## config.mk

```make
export PLATFORM = ihp-sg13g2
export DESIGN_NAME = vga_frame_reader_flat
export DESIGN_NICKNAME = d
export VERILOG_FILES = /design/src/rtl/vga_frame_reader_if.sv /design/src/rtl/vga_frame_reader.sv /design/src/flat_wrapper.sv
export SDC_FILE = /design/constraint.sdc
export NUM_CORES = 1
export LEC_CHECK = 0
export BUFFER_PORTS_ARGS = -buffer_cell sg13g2_buf_2
export CAP_MARGIN = 10
export CORE_ASPECT_RATIO = 1.25
export CORE_UTILIZATION = 50
export DETAILED_ROUTE_END_ITERATION = 16
export GPL_TIMING_DRIVEN = 0
export HOLD_SLACK_MARGIN = 0.12
export PLACE_DENSITY = 0.75
export SYNTH_ARGS = -nofsm -noshare
export SYNTH_HDL_FRONTEND = slang
export SYNTH_SLANG_ARGS = --single-unit
```

## constraint.sdc

```tcl
create_clock -name clk -period 1.9 [get_ports clk]
set_clock_uncertainty 0.05 [all_clocks]
set_input_delay 0.38 -clock clk [delete_from_list [all_inputs] [get_ports clk]]
set_output_delay 0.38 -clock clk [all_outputs]
set_load 0.01 [all_outputs]
```

## src/rtl/vga_frame_reader_if.sv

```systemverilog
// Bundles the memory read port, frame selector and video outputs of
// vga_frame_reader. master = the reader, slave = memory/display side.
interface vga_frame_reader_if;
  logic        frame_select;
  logic [17:0] address_b;
  logic [23:0] read_data_b;
  logic        hsync;
  logic        vsync;
  logic        de;
  logic [7:0]  red;
  logic [7:0]  green;
  logic [7:0]  blue;
  logic        frame_start;

  modport master (
    input  frame_select, read_data_b,
    output address_b, hsync, vsync, de, red, green, blue, frame_start
  );

  modport slave (
    output frame_select, read_data_b,
    input  address_b, hsync, vsync, de, red, green, blue, frame_start
  );
endinterface

```

## src/rtl/vga_frame_reader.sv

```systemverilog
// VGA timing generator that streams a windowed image out of a two-port memory,
// aligning sync/enable with the memory read latency.
module vga_frame_reader #(
  parameter int H_ACTIVE     = 640,
  parameter int H_FP         = 16,
  parameter int H_SYNC       = 96,
  parameter int H_BP         = 48,
  parameter int V_ACTIVE     = 480,
  parameter int V_FP         = 10,
  parameter int V_SYNC       = 2,
  parameter int V_BP         = 33,
  parameter int IMG_W        = 300,
  parameter int IMG_H        = 300,
  parameter int IMG_X0       = 170,
  parameter int IMG_Y0       = 90,
  parameter int RAM_BASE     = 90300,
  parameter int READ_LATENCY = 2
) (
  input  logic              clk,
  input  logic              rst,
  vga_frame_reader_if.master bus
);

  localparam int H_TOTAL = H_ACTIVE + H_FP + H_SYNC + H_BP;
  localparam int V_TOTAL = V_ACTIVE + V_FP + V_SYNC + V_BP;
  localparam int HW      = $clog2(H_TOTAL);
  localparam int VW      = $clog2(V_TOTAL);
  localparam int PIPE    = READ_LATENCY + 1;

  localparam logic [HW-1:0] H_LAST = HW'(H_TOTAL - 1);
  localparam logic [HW-1:0] H_VIS  = HW'(H_ACTIVE);
  localparam logic [HW-1:0] HS_LO  = HW'(H_ACTIVE + H_FP);
  localparam logic [HW-1:0] HS_HI  = HW'(H_ACTIVE + H_FP + H_SYNC);
  localparam logic [HW-1:0] WX_LO  = HW'(IMG_X0);
  localparam logic [HW-1:0] WX_HI  = HW'(IMG_X0 + IMG_W);
  localparam logic [HW-1:0] WX_END = HW'(IMG_X0 + IMG_W - 1);
  localparam logic [VW-1:0] V_LAST = VW'(V_TOTAL - 1);
  localparam logic [VW-1:0] V_VIS  = VW'(V_ACTIVE);
  localparam logic [VW-1:0] VS_LO  = VW'(V_ACTIVE + V_FP);
  localparam logic [VW-1:0] VS_HI  = VW'(V_ACTIVE + V_FP + V_SYNC);
  localparam logic [VW-1:0] WY_LO  = VW'(IMG_Y0);
  localparam logic [VW-1:0] WY_HI  = VW'(IMG_Y0 + IMG_H);
  localparam logic [VW-1:0] WY_END = VW'(IMG_Y0 + IMG_H - 1);
  localparam logic [17:0]   BASE_RAM = 18'(RAM_BASE);

  logic [HW-1:0] h_q, h_d;
  logic [VW-1:0] v_q, v_d;
  logic [17:0]   addr_q, addr_d;
  logic          at_origin, in_win, last_px;
  logic          hs_now, vs_now, de_now;

  logic [PIPE-1:0]         hs_q, vs_q, de_q, fs_q;
  logic [READ_LATENCY-1:0] win_q;
  logic [23:0]             rgb_q;

  always_comb begin
    h_d = (h_q == H_LAST) ? '0 : h_q + 1'b1;
    v_d = v_q;
    if (h_q == H_LAST) v_d = (v_q == V_LAST) ? '0 : v_q + 1'b1;
  end

  always_comb begin
    at_origin = (h_q == '0) && (v_q == '0);
    in_win    = (h_q >= WX_LO) && (h_q < WX_HI) && (v_q >= WY_LO) && (v_q < WY_HI);
    last_px   = (h_q == WX_END) && (v_q == WY_END);
    hs_now    = !((h_q >= HS_LO) && (h_q < HS_HI));
    vs_now    = !((v_q >= VS_LO) && (v_q < VS_HI));
    de_now    = (h_q < H_VIS) && (v_q < V_VIS);
  end

  // The origin reload doubles as the frame-base latch; the last window pixel
  // does not advance so the counter parks on the final address until reload.
  always_comb begin
    addr_d = addr_q;
    if (at_origin)              addr_d = bus.frame_select ? BASE_RAM : '0;
    else if (in_win && !last_px) addr_d = addr_q + 18'd1;
  end

  always_ff @(posedge clk) begin
    if (rst) begin
      h_q    <= '0;
      v_q    <= '0;
      addr_q <= '0;
      hs_q   <= '1;
      vs_q   <= '1;
      de_q   <= '0;
      fs_q   <= '0;
      win_q  <= '0;
      rgb_q  <= '0;
    end else begin
      h_q    <= h_d;
      v_q    <= v_d;
      addr_q <= addr_d;
      hs_q[0]  <= hs_now;
      vs_q[0]  <= vs_now;
      de_q[0]  <= de_now;
      fs_q[0]  <= at_origin;
      win_q[0] <= in_win;
      for (int i = 1; i < PIPE; i++) begin
        hs_q[i] <= hs_q[i-1];
        vs_q[i] <= vs_q[i-1];
        de_q[i] <= de_q[i-1];
        fs_q[i] <= fs_q[i-1];
      end
      for (int i = 1; i < READ_LATENCY; i++) win_q[i] <= win_q[i-1];
      // rgb_q is the final pipeline stage for the window flag
      rgb_q <= win_q[READ_LATENCY-1] ? bus.read_data_b : '0;
    end
  end

  assign bus.address_b   = addr_q;
  assign bus.hsync       = hs_q[PIPE-1];
  assign bus.vsync       = vs_q[PIPE-1];
  assign bus.de          = de_q[PIPE-1];
  assign bus.frame_start = fs_q[PIPE-1];
  assign bus.red         = rgb_q[23:16];
  assign bus.green       = rgb_q[15:8];
  assign bus.blue        = rgb_q[7:0];

endmodule

```

## src/flat_wrapper.sv

```systemverilog
// flat-port wrapper written by rule: the top's interface ports become plain ports
module vga_frame_reader_flat 
#(
  parameter int H_ACTIVE     = 640,
  parameter int H_FP         = 16,
  parameter int H_SYNC       = 96,
  parameter int H_BP         = 48,
  parameter int V_ACTIVE     = 480,
  parameter int V_FP         = 10,
  parameter int V_SYNC       = 2,
  parameter int V_BP         = 33,
  parameter int IMG_W        = 300,
  parameter int IMG_H        = 300,
  parameter int IMG_X0       = 170,
  parameter int IMG_Y0       = 90,
  parameter int RAM_BASE     = 90300,
  parameter int READ_LATENCY = 2
)
  (clk, rst, bus_frame_select, bus_read_data_b, bus_address_b, bus_hsync, bus_vsync, bus_de, bus_red, bus_green, bus_blue, bus_frame_start);
  vga_frame_reader_if bus_i ();
  input  logic clk;
  input  logic rst;
  input wire logic [$bits(bus_i.frame_select)-1:0] bus_frame_select;
  input wire logic [$bits(bus_i.read_data_b)-1:0] bus_read_data_b;
  output wire logic [$bits(bus_i.address_b)-1:0] bus_address_b;
  output wire logic [$bits(bus_i.hsync)-1:0] bus_hsync;
  output wire logic [$bits(bus_i.vsync)-1:0] bus_vsync;
  output wire logic [$bits(bus_i.de)-1:0] bus_de;
  output wire logic [$bits(bus_i.red)-1:0] bus_red;
  output wire logic [$bits(bus_i.green)-1:0] bus_green;
  output wire logic [$bits(bus_i.blue)-1:0] bus_blue;
  output wire logic [$bits(bus_i.frame_start)-1:0] bus_frame_start;
  assign bus_i.frame_select = bus_frame_select;
  assign bus_i.read_data_b = bus_read_data_b;
  assign bus_address_b = bus_i.address_b;
  assign bus_hsync = bus_i.hsync;
  assign bus_vsync = bus_i.vsync;
  assign bus_de = bus_i.de;
  assign bus_red = bus_i.red;
  assign bus_green = bus_i.green;
  assign bus_blue = bus_i.blue;
  assign bus_frame_start = bus_i.frame_start;
  vga_frame_reader #(.H_ACTIVE(H_ACTIVE), .H_FP(H_FP), .H_SYNC(H_SYNC), .H_BP(H_BP), .V_ACTIVE(V_ACTIVE), .V_FP(V_FP), .V_SYNC(V_SYNC), .V_BP(V_BP), .IMG_W(IMG_W), .IMG_H(IMG_H), .IMG_X0(IMG_X0), .IMG_Y0(IMG_Y0), .RAM_BASE(RAM_BASE), .READ_LATENCY(READ_LATENCY)) u_core (.clk(clk), .rst(rst), .bus(bus_i));
endmodule
```

Word-level counts from Yosys, hierarchy flattened
Cells that the tools add are included.
W data, S select, Z words.
Word-level totals
  flip-flop bits (word level): 76
  input port bits: 27
  logic and storage cells: 48
Operators by class
  add/subtract/negate cells: 3
  magnitude comparators: 10
  equality and inequality tests: 4
  multiplexer cells: 4
  bitwise gates (word level): 1
  reduce and logical (&&, ||, !) cells: 17
Operator list (count)
  $lt A10 B9 Y1 const B: 4
  $mux W18: 2
  $add A10 B1 Y10 const B: 2
  $eq A10 B10 Y1 const B: 2
  $eq A10 B9 Y1 const B: 2
  $logic_not A10 Y1: 2
  $lt A10 B10 Y1 const B: 2
  $add A18 B1 Y18 const B: 1
  $mux W17: 1
  $ge A10 B10 Y1 const B: 1
  $ge A10 B7 Y1 const B: 1
  $ge A10 B8 Y1 const B: 1
  $ge A10 B9 Y1 const B: 1
  $mux W10: 1
  $logic_and A1 B1 Y1: 9
  $reduce_or A2 Y1: 2
  $logic_not A1 Y1: 3
  $reduce_bool A2 Y1: 1
  $not A1 Y1: 1

Depth between registers and ports, before layout
Gate-level depths: netlist (run 1).
  depth after elaboration: 7
  gate-level depth with buffers: 9
  depth with buffers taken out: 6

Least setup slack after synthesis (run 1)
Ideal clock, no wire load.
  path type: register -> register
  from: register u_core.h_q[1]
  to: register u_core.v_q[8]
  setup time: 0.124 ns
  arrival time: 1.309 ns
  slack: 0.417 ns
  cell stages (with the launch flop): 8
  path buffers: 1
  clock period less this slack: 1.483 ns
  cell sequence: dfrbpq_1 > buf_8 > nand4_1 > nor4_2 > nand4_1 > nor3_1 > xnor2_1 > nor2_1
Between the ends
  word-level cells in the longest chain between the ends: 1
RTL lines
  start, declared: line vga_frame_reader.sv:46  | logic [HW-1:0] h_q, h_d;
  start signal, assigned: line vga_frame_reader.sv:81  | h_q <= '0;
  start signal, assigned: line vga_frame_reader.sv:91  | h_q <= h_d;
  $eq A10 B10 Y1: line vga_frame_reader.sv:59  | if (h_q == H_LAST) v_d = (v_q == V_LAST) ? '0 : v_q + 1'b1;
  end signal, assigned: line vga_frame_reader.sv:92  | v_q <= v_d;
  end, declared: line vga_frame_reader.sv:47  | logic [VW-1:0] v_q, v_d;
Every way passes these cells.
A chain may end at the register's enable or synchronous reset.

Final worst setup path (run 1)
  from: register u_core.v_q[4]
  to: register u_core.addr_q[3] (netlist: u_core.bus.address_b[3])
Between the ends
  word-level cells in the longest chain between the ends: 5
  elaborated cells between the ends (all ways): 12
  those cells by class: order compare: 2; eq/ne: 1; mux: 1; reduce/logical: 8
RTL lines
  $ge A10 B7 Y1 or $eq A10 B9 Y1 (tied branches): line vga_frame_reader.sv:64, vga_frame_reader.sv:65
  $logic_and A1 B1 Y1, on equally long branches: line vga_frame_reader.sv:64, vga_frame_reader.sv:65
  $logic_and A1 B1 Y1 or $logic_not A1 Y1 (tied branches): line vga_frame_reader.sv:64, vga_frame_reader.sv:76
  $logic_and A1 B1 Y1: line vga_frame_reader.sv:76  | else if (in_win && !last_px) addr_d = addr_q + 18'd1;
  $reduce_bool A2 Y1 (no source line)
  end signal, assigned: line vga_frame_reader.sv:93  | addr_q <= addr_d;
  end, declared: line vga_frame_reader.sv:48  | logic [17:0] addr_q, addr_d;
Several ways; a longest one is shown, not always the timed one.

==> out/summary.log, run 1 <==
[drt] post-detailed-route count of antenna-violating nets 0
[pwr] total leakage power 295 nW
[yosys] number of synthesis warnings 1
[sta] endpoints failing setup 0
[worst_setup_path] slowest CP cell sg13g2_a21oi_1
[cells_and_area] nets@finish 539
[worst_setup_path] CP bufs+invs 2
[pwr] Clock power frac 0.308
[sta] fin crit period 1710 ps
[pwr] sequential fraction of design power 0.650
[worst_setup_path] maximum fanout along the worst path 8
[job] max-cap viol count 0
[sta] highest achievable clock rate 0.583 GHz
[yosys] Mapped Area 6220 sq um
[drt] total wire length 11000 microns
[sta] count of final hold-check violations 0
[drt] detailed-route via count 2688
[cts] CTS tree done
[cts] clk sinks 76
[floorplanning] number of tapcells 0
[sta] fin. max-slew vios 0
[floorplanning] ports placed on the boundary 73
[outcome] status complete, but fails checks
[floorplanning] area of the core 12000 sq um
[placed_design] worst slack, placed 138 ps
[yosys] synthesized instance count 334
[worst_setup_path] data arrival time at the worst-slack endpoint 1850 ps
[cells_and_area] top library cells by usage in the layout, fill and taps aside sg13g2_dfrbpq_1 (76), sg13g2_tiehi (76), sg13g2_buf_2 (74), sg13g2_and2_1 (34), sg13g2_nor2_1 (28)
[cells_and_area] total inserted antenna cells 0
[cts] root cell of the clock tree sg13g2_buf_4
[floorplanning] Vert. Die Dim 160 microns
[cts] clock latency of the later-clocked register in the worst-skew pair 330 ps
[grt] wire length of the first global-routing pass 17600 microns
[floorplanning] die footprint 21500 sq um
[worst_setup_path] element type at the critical path start flop
[pwr] PD cells 428 nW/um^2
[pwr] switching power 0.000504 W
[yosys] flops & latches, synth 76
[cts] Inserted Clock Buffers 17
[cts] H-Tree Depth 4
[cts] clock input transition at the sequential cells of the worst setup and hold paths 30 ps
[placed_design] Final GP Congestion 0.448
[worst_setup_path] dominant delay contributor by cell family on the critical path compound AO/OA/AOI/OAI gates
[sta] number of max-fanout violations in the final report 1
[cells_and_area] area taken by flip-flops and latches 3720 sq um
[grt] antenna violations before repair 0
[pwr] worst supply voltage drop on vdd 0.00646 V
[yosys] top cell type's share of synthesized area 0.598
[cells_and_area] proportion of layout cells with a drive suffix above 1 0.183
[yosys] share of synthesized area occupied by flip-flops and latches 0.598
[worst_setup_path] CP endpoint kind flop
[drt] via/cell ratio 5.23
[outcome] violations in the final reports fanout limit
[floorplanning] Cell Rows 32
[worst_setup_path] CP Cell Sequence nor3_1 > a21oi_1 > a21oi_1 > and3_1 > buf_1 > buf_1 > nand3_1 > a221oi_1
[worst_setup_path] Crit Path Category reg2reg
[drt] Iteration-0 DRC Markers 174
[yosys] synthesized area per cell 18.6 sq um
[cts] maximum clock path buffer count 2
[pwr] internal power summed over all cells 0.00289 W
[pwr] switching power share of the total 0.149
[floorplanning] horizontal extent of the die 135 microns
[grt] number of global-route vias before repair 2641
[worst_setup_path] biggest cell delay along the critical path 270 ps
[sta] Fin Setup TNS 0 ps
[placed_design] detailed placer's ending HPWL 8450 microns
[cells_and_area] multi-input gate area in the final layout 2310 sq um
[grt] total routing resource utilization after global routing 0.0726
[sta] Rel. slew slack 0.865
[drt] DR DRC count 0
[cells_and_area] Filler Cell Count 607
[min_path] worst hold-check path type in2reg
[sta] Final Worst Setup Slack 186 ps
[drt] DR WL Metal3 4590 microns
[placed_design] port bufs 72
[drt] sum of routed wire segments on Metal2 6090 microns
[sta] actual slew at the worst max-slew pin 338 ps
[yosys] largest area contributor in the netlist sg13g2_dfrbpq_1
[yosys] ranking of synthesized cells by area sg13g2_dfrbpq_1 (60%), sg13g2_and2_1 (5.0%), sg13g2_xnor2_1 (3.5%)
[sta] Final period util 0.902
[drt] Metal4 WL 275 microns
[yosys] Netlist cell types 29
[grt] pin count of the biggest net entering global routing 17
[pwr] Gate power share 0.042
[floorplanning] starting density of the core 0.518
[cells_and_area] synthesis-to-layout area growth 27.3%
[grt] total overflow reported by the global router 0
[drt] number of iterations in the first detailed-routing pass 4
[sta] setup repair after global routing missed its margin no
[drt] routed length per placed instance 21.3 microns
[yosys] most common flop cell mapped by yosys sg13g2_dfrbpq_1
[cts] number of hold buffers added after CTS 0
[worst_setup_path] Req. time, crit path 2040 ps
-- state kept, by name (all words and copies together) (netlist names) --
register	count
u_core.bus.address_b	18
u_core.rgb_q	24
u_core.h_q	10
u_core.vs_q	3
u_core.fs_q	3
u_core.hs_q	3
u_core.win_q	2
u_core.de_q	3
u_core.v_q	10
-- layer usage --
metal	GRT usage	share of wire	vias up
Metal3	0.102	0.42	63
Metal2	0.196	0.56	1141
Metal1	-	-	1484
Metal5	0	0	-
Metal4	0.00105	0.025	0
-- worst paths after layout --
check	start	to	slack (ps)	cells after the start
worst max-delay path	u_core.v_q[4]$_SDFFE_PP0P_	u_core.bus.address_b[3]$_SDFFE_PP0P_	190	8
worst min register to register	u_core.de_q[0]$_SDFF_PP0_	u_core.de_q[1]$_SDFF_PP0_	210	1
worst max register to register	u_core.v_q[4]$_SDFFE_PP0P_	u_core.bus.address_b[3]$_SDFFE_PP0P_	190	8
worst min-delay path	bus_read_data_b[14]	u_core.rgb_q[14]$_SDFF_PP0_	150	2
-- cell usage after synthesis, types with 13 or more instances --
cell             instances
sg13g2_nor2_1           28
sg13g2_inv_1            14
sg13g2_nand4_1          14
sg13g2_nand2_1          13
sg13g2_and2_1           34
sg13g2_dfrbpq_1         76
sg13g2_xnor2_1          15
sg13g2_nand3_1          14
sg13g2_a21oi_1          19
sg13g2_o21ai_1          13
sg13g2_nor2b_1          14
-- cell type report --
type                       instances  area share
tie                               76      0.0696
buffer                            12      0.0130
clock inverter                     4     0.00275
sequential                        76       0.470
clock buffer                      17      0.0495
timing repair buffer              84      0.0939
multi-input combinational        231       0.292
inverter                          14     0.00962
-- logic make-up (layout without fill, tap and decap cells) --
kind of cell | after synthesis | after routing | share of synthesized area
DFF | 76 | 76 | 0.598
buffers and inverters | 26 | 131 | 0.0289
and+or+nand+nor | 172 | 172 | 0.263
other | 1 | 76 | 0.00117
AOI/OAI and AO/OA | 36 | 36 | 0.0551
xor gates and xnor gates | 23 | 23 | 0.0536
-- power by group through the flow --
| stage | Clock, W | Combinational (W) | Sequential (W) |
|---|---|---|---|
| after detailed placement | 0 | 0.000139 | 0.00223 |
| after CTS | 0.00107 | 0.000141 | 0.00220 |
| after global placement | 0 | 0.000131 | 0.00222 |
| after floorplan | 0 | 0.0000750 | 0.00223 |
| final | 0.00104 | 0.000141 | 0.00220 |
| after global routing | 0.00113 | 0.000161 | 0.00221 |
-- what timing repair did --
item	CTS	global route
setup buffers	0	2
endpoints found under the setup margin	0	10
gates resized for setup	0	1
-- per-stage QoR --
stage,util,cells,power (W),hold slack (ps),cell area [sq um]
final,0.659,514,0.00339,149,7930
after floorplan,-,409,0.00230,196,6770
after global placement,0.617,481,0.00236,198,7420
after CTS,0.658,512,0.00341,135,7910
after global routing,0.659,514,0.00350,121,7930
after detailed placement,0.623,491,0.00236,198,7490
Power figures use the tool's default switching activity.
==> inputs of run 2 (changes only) <==
ABC_AREA = 1   (was not set)
CORE_ASPECT_RATIO = not set   (was 1.25)
==> run 2 against run 1 <==
Against the previous run:
- the flow still finishes with violations (fanout limit)
- critical path depth is 6 higher
- combinational power is 4% higher
- power is 0.42% higher
- sequential share of layout area is 0.84 points lower
- via count is 7.6% higher
- first-iteration DRC count is 48% higher
- wire length is 3.9% higher
- hold slack worse by 2.0 ps
- non-clock buffer count is 6 lower
- core utilization is 0.40 points lower
- clock power hardly changed
- critical path type unchanged
- critical endpoint is now u_core.bus.address_b[10]$_SDFFE_PP0P_
==> out/summary.log, run 2 <==
[grt] total overflow reported by the global router 0
[sta] endpoints failing setup 0
[grt] number of global-route vias before repair 2993
[worst_setup_path] path depth of the worst reg2reg path 14
[yosys] share of synthesized area occupied by flip-flops and latches 0.586
[sta] Final Worst Setup Slack 194 ps
[job] max-cap viol count 0
[worst_setup_path] CP endpoint kind flop
[worst_setup_path] endpoint of the worst register-to-register path u_core.bus.address_b[10]$_SDFFE_PP0P_
[cts] number of buffers inserted to repair setup after CTS 0
[outcome] violations in the final reports fanout limit
[sta] actual slew at the worst max-slew pin 287 ps
[drt] detailed-route via count 2891
[yosys] Synth top cells by count sg13g2_dfrbpq_1 (76), sg13g2_nor2_1 (53), sg13g2_nand2_1 (49)
[min_path] cell depth of the worst hold path 2
[placed_design] Final GP Congestion 0.466
[outcome] status complete, but fails checks
[yosys] ranking of synthesized cells by area sg13g2_dfrbpq_1 (59%), sg13g2_nor2_1 (6.1%), sg13g2_nand2_1 (5.6%)
[grt] antenna violations before repair 0
[cts] maximum clock path buffer count 2
[cells_and_area] max FFs per register 24
[yosys] largest area contributor in the netlist sg13g2_dfrbpq_1
[min_path] hold path startpoint bus_read_data_b[1]
[yosys] synthesized area per cell 16.2 sq um
[grt] total routing resource utilization after global routing 0.0741
[worst_setup_path] Critical R2R Launch u_core.h_q[7]$_SDFF_PP0_
[yosys] Mapped Area 6350 sq um
[cells_and_area] nets@finish 595
[drt] via/cell ratio 5.07
[sta] Rel. slew slack 0.885
[floorplanning] horizontal extent of the die 148 microns
[worst_setup_path] maximum fanout along the worst path 8
[floorplanning] starting density of the core 0.516
[cells_and_area] cell area after layout 8070 sq um
[pwr] total leakage power 302 nW
[drt] total wire length 11400 microns
[sta] highest achievable clock rate 0.586 GHz
[cells_and_area] proportion of layout cells with a drive suffix above 1 0.181
[sta] count of final hold-check violations 0
[cells_and_area] synthesis-to-layout area growth 27.0%
[worst_setup_path] Req. time, crit path 2050 ps
[pwr] worst supply voltage drop on vdd 0.00809 V
[yosys] flops & latches, synth 76
[min_path] worst hold-check path type in2reg
[yosys] Netlist cell types 26
[floorplanning] number of tapcells 0
[drt] Iteration-0 DRC Markers 257
[floorplanning] area of the core 12300 sq um
[sta] fin. max-slew vios 0
[yosys] top cell type's share of synthesized area 0.586
[cts] H-Tree Depth 4
[drt] post-detailed-route count of antenna-violating nets 0
[placed_design] worst slack, placed 219 ps
[sta] fin crit period 1710 ps
[placed_design] port bufs 71
[sta] number of max-fanout violations in the final report 1
[cells_and_area] total inserted antenna cells 0
[drt] routed length per placed instance 20.0 microns
[cts] clock latency of the later-clocked register in the worst-skew pair 330 ps
[cts] root cell of the clock tree sg13g2_buf_4
[floorplanning] Vert. Die Dim 148 microns
[cells_and_area] Filler Cell Count 639
[yosys] most common flop cell mapped by yosys sg13g2_dfrbpq_1
[cells_and_area] top library cells by usage in the layout, fill and taps aside sg13g2_dfrbpq_1 (76), sg13g2_tiehi (76), sg13g2_buf_2 (72), sg13g2_nor2_1 (53)
[cells_and_area] area taken by flip-flops and latches 3720 sq um
[yosys] cell with the most instances after synthesis sg13g2_dfrbpq_1
[worst_setup_path] data arrival time at the worst-slack endpoint 1850 ps
[cts] clock input transition at the sequential cells of the worst setup and hold paths 30 ps
[placed_design] detailed placer's ending HPWL 8840 microns
[sta] Fin Setup TNS 0 ps
[drt] DR DRC count 0
[yosys] number of synthesis warnings 1
[worst_setup_path] Reg2Reg Setup Slack 190 ps
[yosys] synthesized instance count 392
[worst_setup_path] Crit Path Category reg2reg
[drt] number of iterations in the first detailed-routing pass 4
[pwr] PD cells 422 nW/um^2
[grt] pin count of the biggest net entering global routing 17
[worst_setup_path] element type at the critical path start flop
[cts] CTS tree done
[floorplanning] ports placed on the boundary 73
[cells_and_area] multi-input gate area in the final layout 2300 sq um
[grt] wire length of the first global-routing pass 18400 microns
[cts] clk sinks 76
[cells_and_area] register bank with the most flops u_core.rgb_q
[floorplanning] Cell Rows 29
[floorplanning] die footprint 21800 sq um
[min_path] Endpoint, Worst Hold u_core.rgb_q[1]$_SDFF_PP0_
[placed_design] Cell Area, Placed 7590 sq um
[cells_and_area] post-route core utilization 0.655
[sta] Final period util 0.898
[sta] setup repair after global routing missed its margin no
[cts] Inserted Clock Buffers 17
[sta] worst hold slack after final layout 147 ps
-- run 2: cell types whose count changed after synthesis, sizes merged, moves of 8 or more --
cell and delta:
and2 -29, nor2b +21, xnor2 -11, or2 -9
nor3 +21, xor2 -8, nor2 +25, nand2 +40
inv +33
-- run 2: logic make-up after synthesis --
| kind of cell | after synthesis | share of synthesized area |
|---|---|---|
| other cells | 1 | 0.00114 |
| flops | 76 | 0.586 |
| xor+xnor | 4 | 0.00914 |
| simple gates | 216 | 0.294 |
| compound gates | 40 | 0.0588 |
| buf+inv | 55 | 0.0503 |
-- run 2: worst max path at each step --
stage	cells after the start	start	endpoint	slack (ps)
floorplan	9	u_core.bus.address_b[1]$_SDFFE_PP0P_	u_core.bus.address_b[17]$_SDFFE_PP0P_	520
global placement	13	u_core.h_q[7]$_SDFF_PP0_	u_core.bus.address_b[16]$_SDFFE_PP0P_	250
detailed placement	14	u_core.h_q[7]$_SDFF_PP0_	u_core.bus.address_b[10]$_SDFFE_PP0P_	220
CTS	14	u_core.h_q[7]$_SDFF_PP0_	u_core.bus.address_b[10]$_SDFFE_PP0P_	210
global route	13	u_core.h_q[7]$_SDFF_PP0_	u_core.bus.address_b[16]$_SDFFE_PP0P_	30
finish	14	u_core.h_q[7]$_SDFF_PP0_	u_core.bus.address_b[10]$_SDFFE_PP0P_	190
-- run 2: what timing repair did --
action,CTS,global route
gates resized for setup,0,0
hold buffers,0,4
endpoints found under the hold margin,0,4
-- run 2: stage by stage --
| step | cells | total power, W |
|---|---|---|
| 2_1_floorplan | 467 | 0.00230 |
| 3_3_place_gp | 538 | 0.00234 |
| 3_5_place_dp | 545 | 0.00235 |
| 4_1_cts | 566 | 0.00342 |
| 5_1_grt | 570 | 0.00352 |
| 6_report | 570 | 0.00340 |
-- run 2: critical path: stages, from the launching register on --
cell	delay [ps]
sg13g2_dfrbpq_1	220
sg13g2_nand2_1	80
sg13g2_inv_1	60
sg13g2_nand2_1	40
sg13g2_nor2_1	30
sg13g2_nor2_1	60
sg13g2_nand2_1	50
sg13g2_nor2_1	80
sg13g2_nand3_1	110
sg13g2_buf_1	190
sg13g2_buf_2	130
sg13g2_buf_1	160
sg13g2_nor3_1	150
sg13g2_nor2_1	60
sg13g2_nor3_1	90
-- run 2: layer usage --
metal	wire [microns]	track usage	vias to the layer above
Metal3	5130	0.120	52
Metal4	237	0.000846	0
Metal2	6020	0.183	1234
Metal1	-	-	1605
Metal5	0	0	-
-- run 2: area by class of cell --
| type | count | share of cell area |
|---|---|---|
| Timing Repair Buffer | 82 | 0.0942 |
| Clock inverter | 4 | 0.00270 |
| Sequential cell | 76 | 0.461 |
| Inverter | 47 | 0.0321 |
| Clock buffer | 17 | 0.0486 |
| Buffer | 8 | 0.00742 |
| Multi-Input combinational cell | 260 | 0.285 |
| Tie cell | 76 | 0.0683 |
-- run 2: where the power goes --
part / switching [W] / internal [W] / total [W]
logic: 0.0000852 / 0.0000617 / 0.000147
clock network: 0.000426 / 0.000640 / 0.00107
registers: 0.0000130 / 0.00218 / 0.00219
==> inputs of run 3 (changes only) <==
BUFFER_PORTS_ARGS = -buffer_cell sg13g2_buf_4   (was -buffer_cell sg13g2_buf_2)
GPL_ROUTABILITY_DRIVEN = 0   (was not set)
==> run 3 against run 2 <==
Against the previous run:
- the run still ends with fanout limit unresolved
- cell area rose by 6.2%
- register-to-register slack improved by 80 ps
- first-iteration DRC count fell by 17%
- fmax up 4.6%
- via count increased by 0.83%
- clock power about the same
- hold slack gained 1.9 ps
- flip-flop and latch count unchanged
- global-route usage about the same
- combinational power up 18%
- die area stayed put
- critical path depth decreased by 5
==> out/summary.log, run 3 (synthesis results as in run 2) <==
[outcome] status complete, but fails checks
[outcome] violations in the final reports fanout limit
[grt] wire length of the first global-routing pass 18200 microns
[drt] DR DRC count 0
[worst_setup_path] data arrival time at the worst-slack endpoint 1790 ps
[grt] total overflow reported by the global router 0
[sta] number of max-fanout violations in the final report 1
[pwr] worst supply voltage drop on vdd 0.00353 V
[grt] number of global-route vias before repair 2881
[cts] clock input transition at the sequential cells of the worst setup and hold paths 30 ps
[grt] antenna violations before repair 0
[pwr] internal power summed over all cells 0.00290 W
[placed_design] port bufs 71
[pwr] switching power 0.000509 W
[floorplanning] die footprint 21800 sq um
[worst_setup_path] launch point of the worst path u_core.bus.address_b[1]$_SDFFE_PP0P_
[sta] highest achievable clock rate 0.613 GHz
[grt] pin count of the biggest net entering global routing 17
[pwr] total leakage power 288 nW
[pwr] Final Power 0.00341 W
[sta] Final period util 0.858
[cts] Inserted Clock Buffers 17
[floorplanning] ports placed on the boundary 73
[cts] clock latency of the later-clocked register in the worst-skew pair 330 ps
[cells_and_area] top library cells by usage in the layout, fill and taps aside sg13g2_dfrbpq_1 (76), sg13g2_tiehi (76), sg13g2_buf_4 (72), sg13g2_nor2_1 (53)
[worst_setup_path] maximum fanout along the worst path 5
[worst_setup_path] CP Cell Sequence nand2_2 > nor3_2 > nand4_1 > nor3_2 > nand3_1 > nor3_2 > nand2_1 > nand2b_1 > nor2b_2
[worst_setup_path] cell repeated most along the worst path sg13g2_nor3_2
[sta] Rel. slew slack 0.890
[worst_setup_path] biggest cell delay along the critical path 270 ps
[cts] H-Tree Depth 4
[job] max-cap viol count 0
[floorplanning] number of tapcells 0
[cells_and_area] nets@finish 602
[worst_setup_path] Critical R2R Launch u_core.bus.address_b[1]$_SDFFE_PP0P_
[min_path] worst hold-check path type in2reg
[cts] clk sinks 76
[sta] Fin Setup TNS 0 ps
[drt] total wire length 11600 microns
[pwr] switching power share of the total 0.149
[cts] maximum clock path buffer count 2
[drt] routed length per placed instance 20.0 microns
[pwr] sequential fraction of design power 0.642
[worst_setup_path] path depth of the worst reg2reg path 9
[worst_setup_path] Req. time, crit path 2060 ps
[worst_setup_path] endpoint of the worst register-to-register path u_core.bus.address_b[17]$_SDFFE_PP0P_
[drt] via/cell ratio 5.05
[grt] total routing resource utilization after global routing 0.0742
[drt] DR WL Metal3 5320 microns
[cells_and_area] register bank with the most flops u_core.rgb_q
[worst_setup_path] Reg2Reg Setup Slack 270 ps
[worst_setup_path] CP endpoint kind flop
[sta] actual slew at the worst max-slew pin 275 ps
[worst_setup_path] element type at the critical path start flop
[worst_setup_path] slowest CP cell sg13g2_nand4_1
[cts] CTS tree done
[placed_design] detailed placer's ending HPWL 9040 microns
[pwr] Gate power share 0.051
[cts] root cell of the clock tree sg13g2_buf_4
[floorplanning] Cell Rows 29
[pwr] Clock power frac 0.307
[worst_setup_path] Crit Path Category reg2reg
[drt] number of iterations in the first detailed-routing pass 4
[drt] sum of routed wire segments on Metal2 6030 microns
[cells_and_area] proportion of layout cells with a drive suffix above 1 0.180
[cells_and_area] total inserted antenna cells 0
[drt] detailed-route via count 2915
[cells_and_area] max FFs per register 24
[sta] count of final hold-check violations 0
[drt] Iteration-0 DRC Markers 214
[floorplanning] area of the core 12300 sq um
[sta] setup repair after global routing missed its margin no
[sta] fin crit period 1630 ps
[floorplanning] Vert. Die Dim 148 microns
[pwr] PD cells 398 nW/um^2
[drt] top metal layer carrying routed signals Metal4
[cts] number of buffers inserted to repair setup after CTS 0
[floorplanning] starting density of the core 0.516
[sta] endpoints failing setup 0
[sta] fin. max-slew vios 0
[cells_and_area] synthesis-to-layout area growth 35.0%
[floorplanning] horizontal extent of the die 148 microns
[worst_setup_path] destination of the critical timing path u_core.bus.address_b[17]$_SDFFE_PP0P_
[drt] Metal4 WL 223 microns
[drt] post-detailed-route count of antenna-violating nets 0
-- run 3: cell count changes in the layout (fill, tap and decap cells not counted) --
| cell | delta |
|---|---|
| sg13g2_buf_2 | -70 |
| sg13g2_dlygate4sd3_1 | +7 |
| sg13g2_buf_4 | +71 |
| sg13g2_buf_1 | -1 |
-- run 3: how the worst min path moves through the flow --
stage | startpoint | to | slack, ps | cells after the start
after detailed placement | u_core.de_q[0]$_SDFF_PP0_ | u_core.de_q[1]$_SDFF_PP0_ | 200 | 1
after global routing | bus_read_data_b[7] | u_core.rgb_q[7]$_SDFF_PP0_ | 120 | 2
after CTS | bus_read_data_b[20] | u_core.rgb_q[20]$_SDFF_PP0_ | 130 | 2
after global placement | u_core.de_q[0]$_SDFF_PP0_ | u_core.de_q[1]$_SDFF_PP0_ | 200 | 1
after floorplan | u_core.de_q[0]$_SDFF_PP0_ | u_core.de_q[1]$_SDFF_PP0_ | 200 | 1
final | bus_read_data_b[7] | u_core.rgb_q[7]$_SDFF_PP0_ | 150 | 2
-- run 3: through the flow --
step	hold slack, ps	util	area, sq um	instances	worst slack (ps)
floorplan	196	-	6900	467	523
global placement	197	0.644	7930	538	249
finish	149	0.696	8570	577	269
detailed placement	200	0.648	7980	545	243
global route	119	0.696	8570	577	48.5
CTS	130	0.682	8390	566	227
-- run 3: metal layers --
| layer | vias to the layer above | global-route usage |
|---|---|---|
| Metal3 | 45 | 0.119 |
| Metal1 | 1625 | - |
| Metal2 | 1245 | 0.185 |
| Metal5 | - | 0 |
| Metal4 | 0 | 0.000211 |
-- run 3: worst max-delay path, delay by kind of cell (launching register included) --
| kind | cells | cell delay [ps] |
|---|---|---|
| flip-flops | 1 | 230 |
| AND/OR/NAND/NOR | 9 | 1220 |
-- run 3: power groups by stage --
| stage | registers [W] | clock network, W | logic [W] |
|---|---|---|---|
| 5_1_grt | 0.00219 | 0.00115 | 0.000192 |
| 2_1_floorplan | 0.00221 | 0 | 0.0000836 |
| 6_report | 0.00219 | 0.00105 | 0.000174 |
| 3_3_place_gp | 0.00221 | 0 | 0.000151 |
| 4_1_cts | 0.00219 | 0.00108 | 0.000157 |
| 3_5_place_dp | 0.00221 | 0 | 0.000156 |
-- run 3: cell type report --
type | instances | area [sq um]
inverter | 47 | 259
multi-input combinational | 260 | 2300
timing repair buffer | 89 | 1260
fill | 587 | 3740
clock inverter | 4 | 21.8
clock buffer | 17 | 392
buffer | 8 | 61.7
sequential | 76 | 3720
tie | 76 | 552
-- run 3: repair_timing --
action / CTS / global route
hold buffers: 0 / 11
gates resized for setup: 0 / 1
endpoints found under the setup margin: 0 / 1
endpoints found under the hold margin: 0 / 11
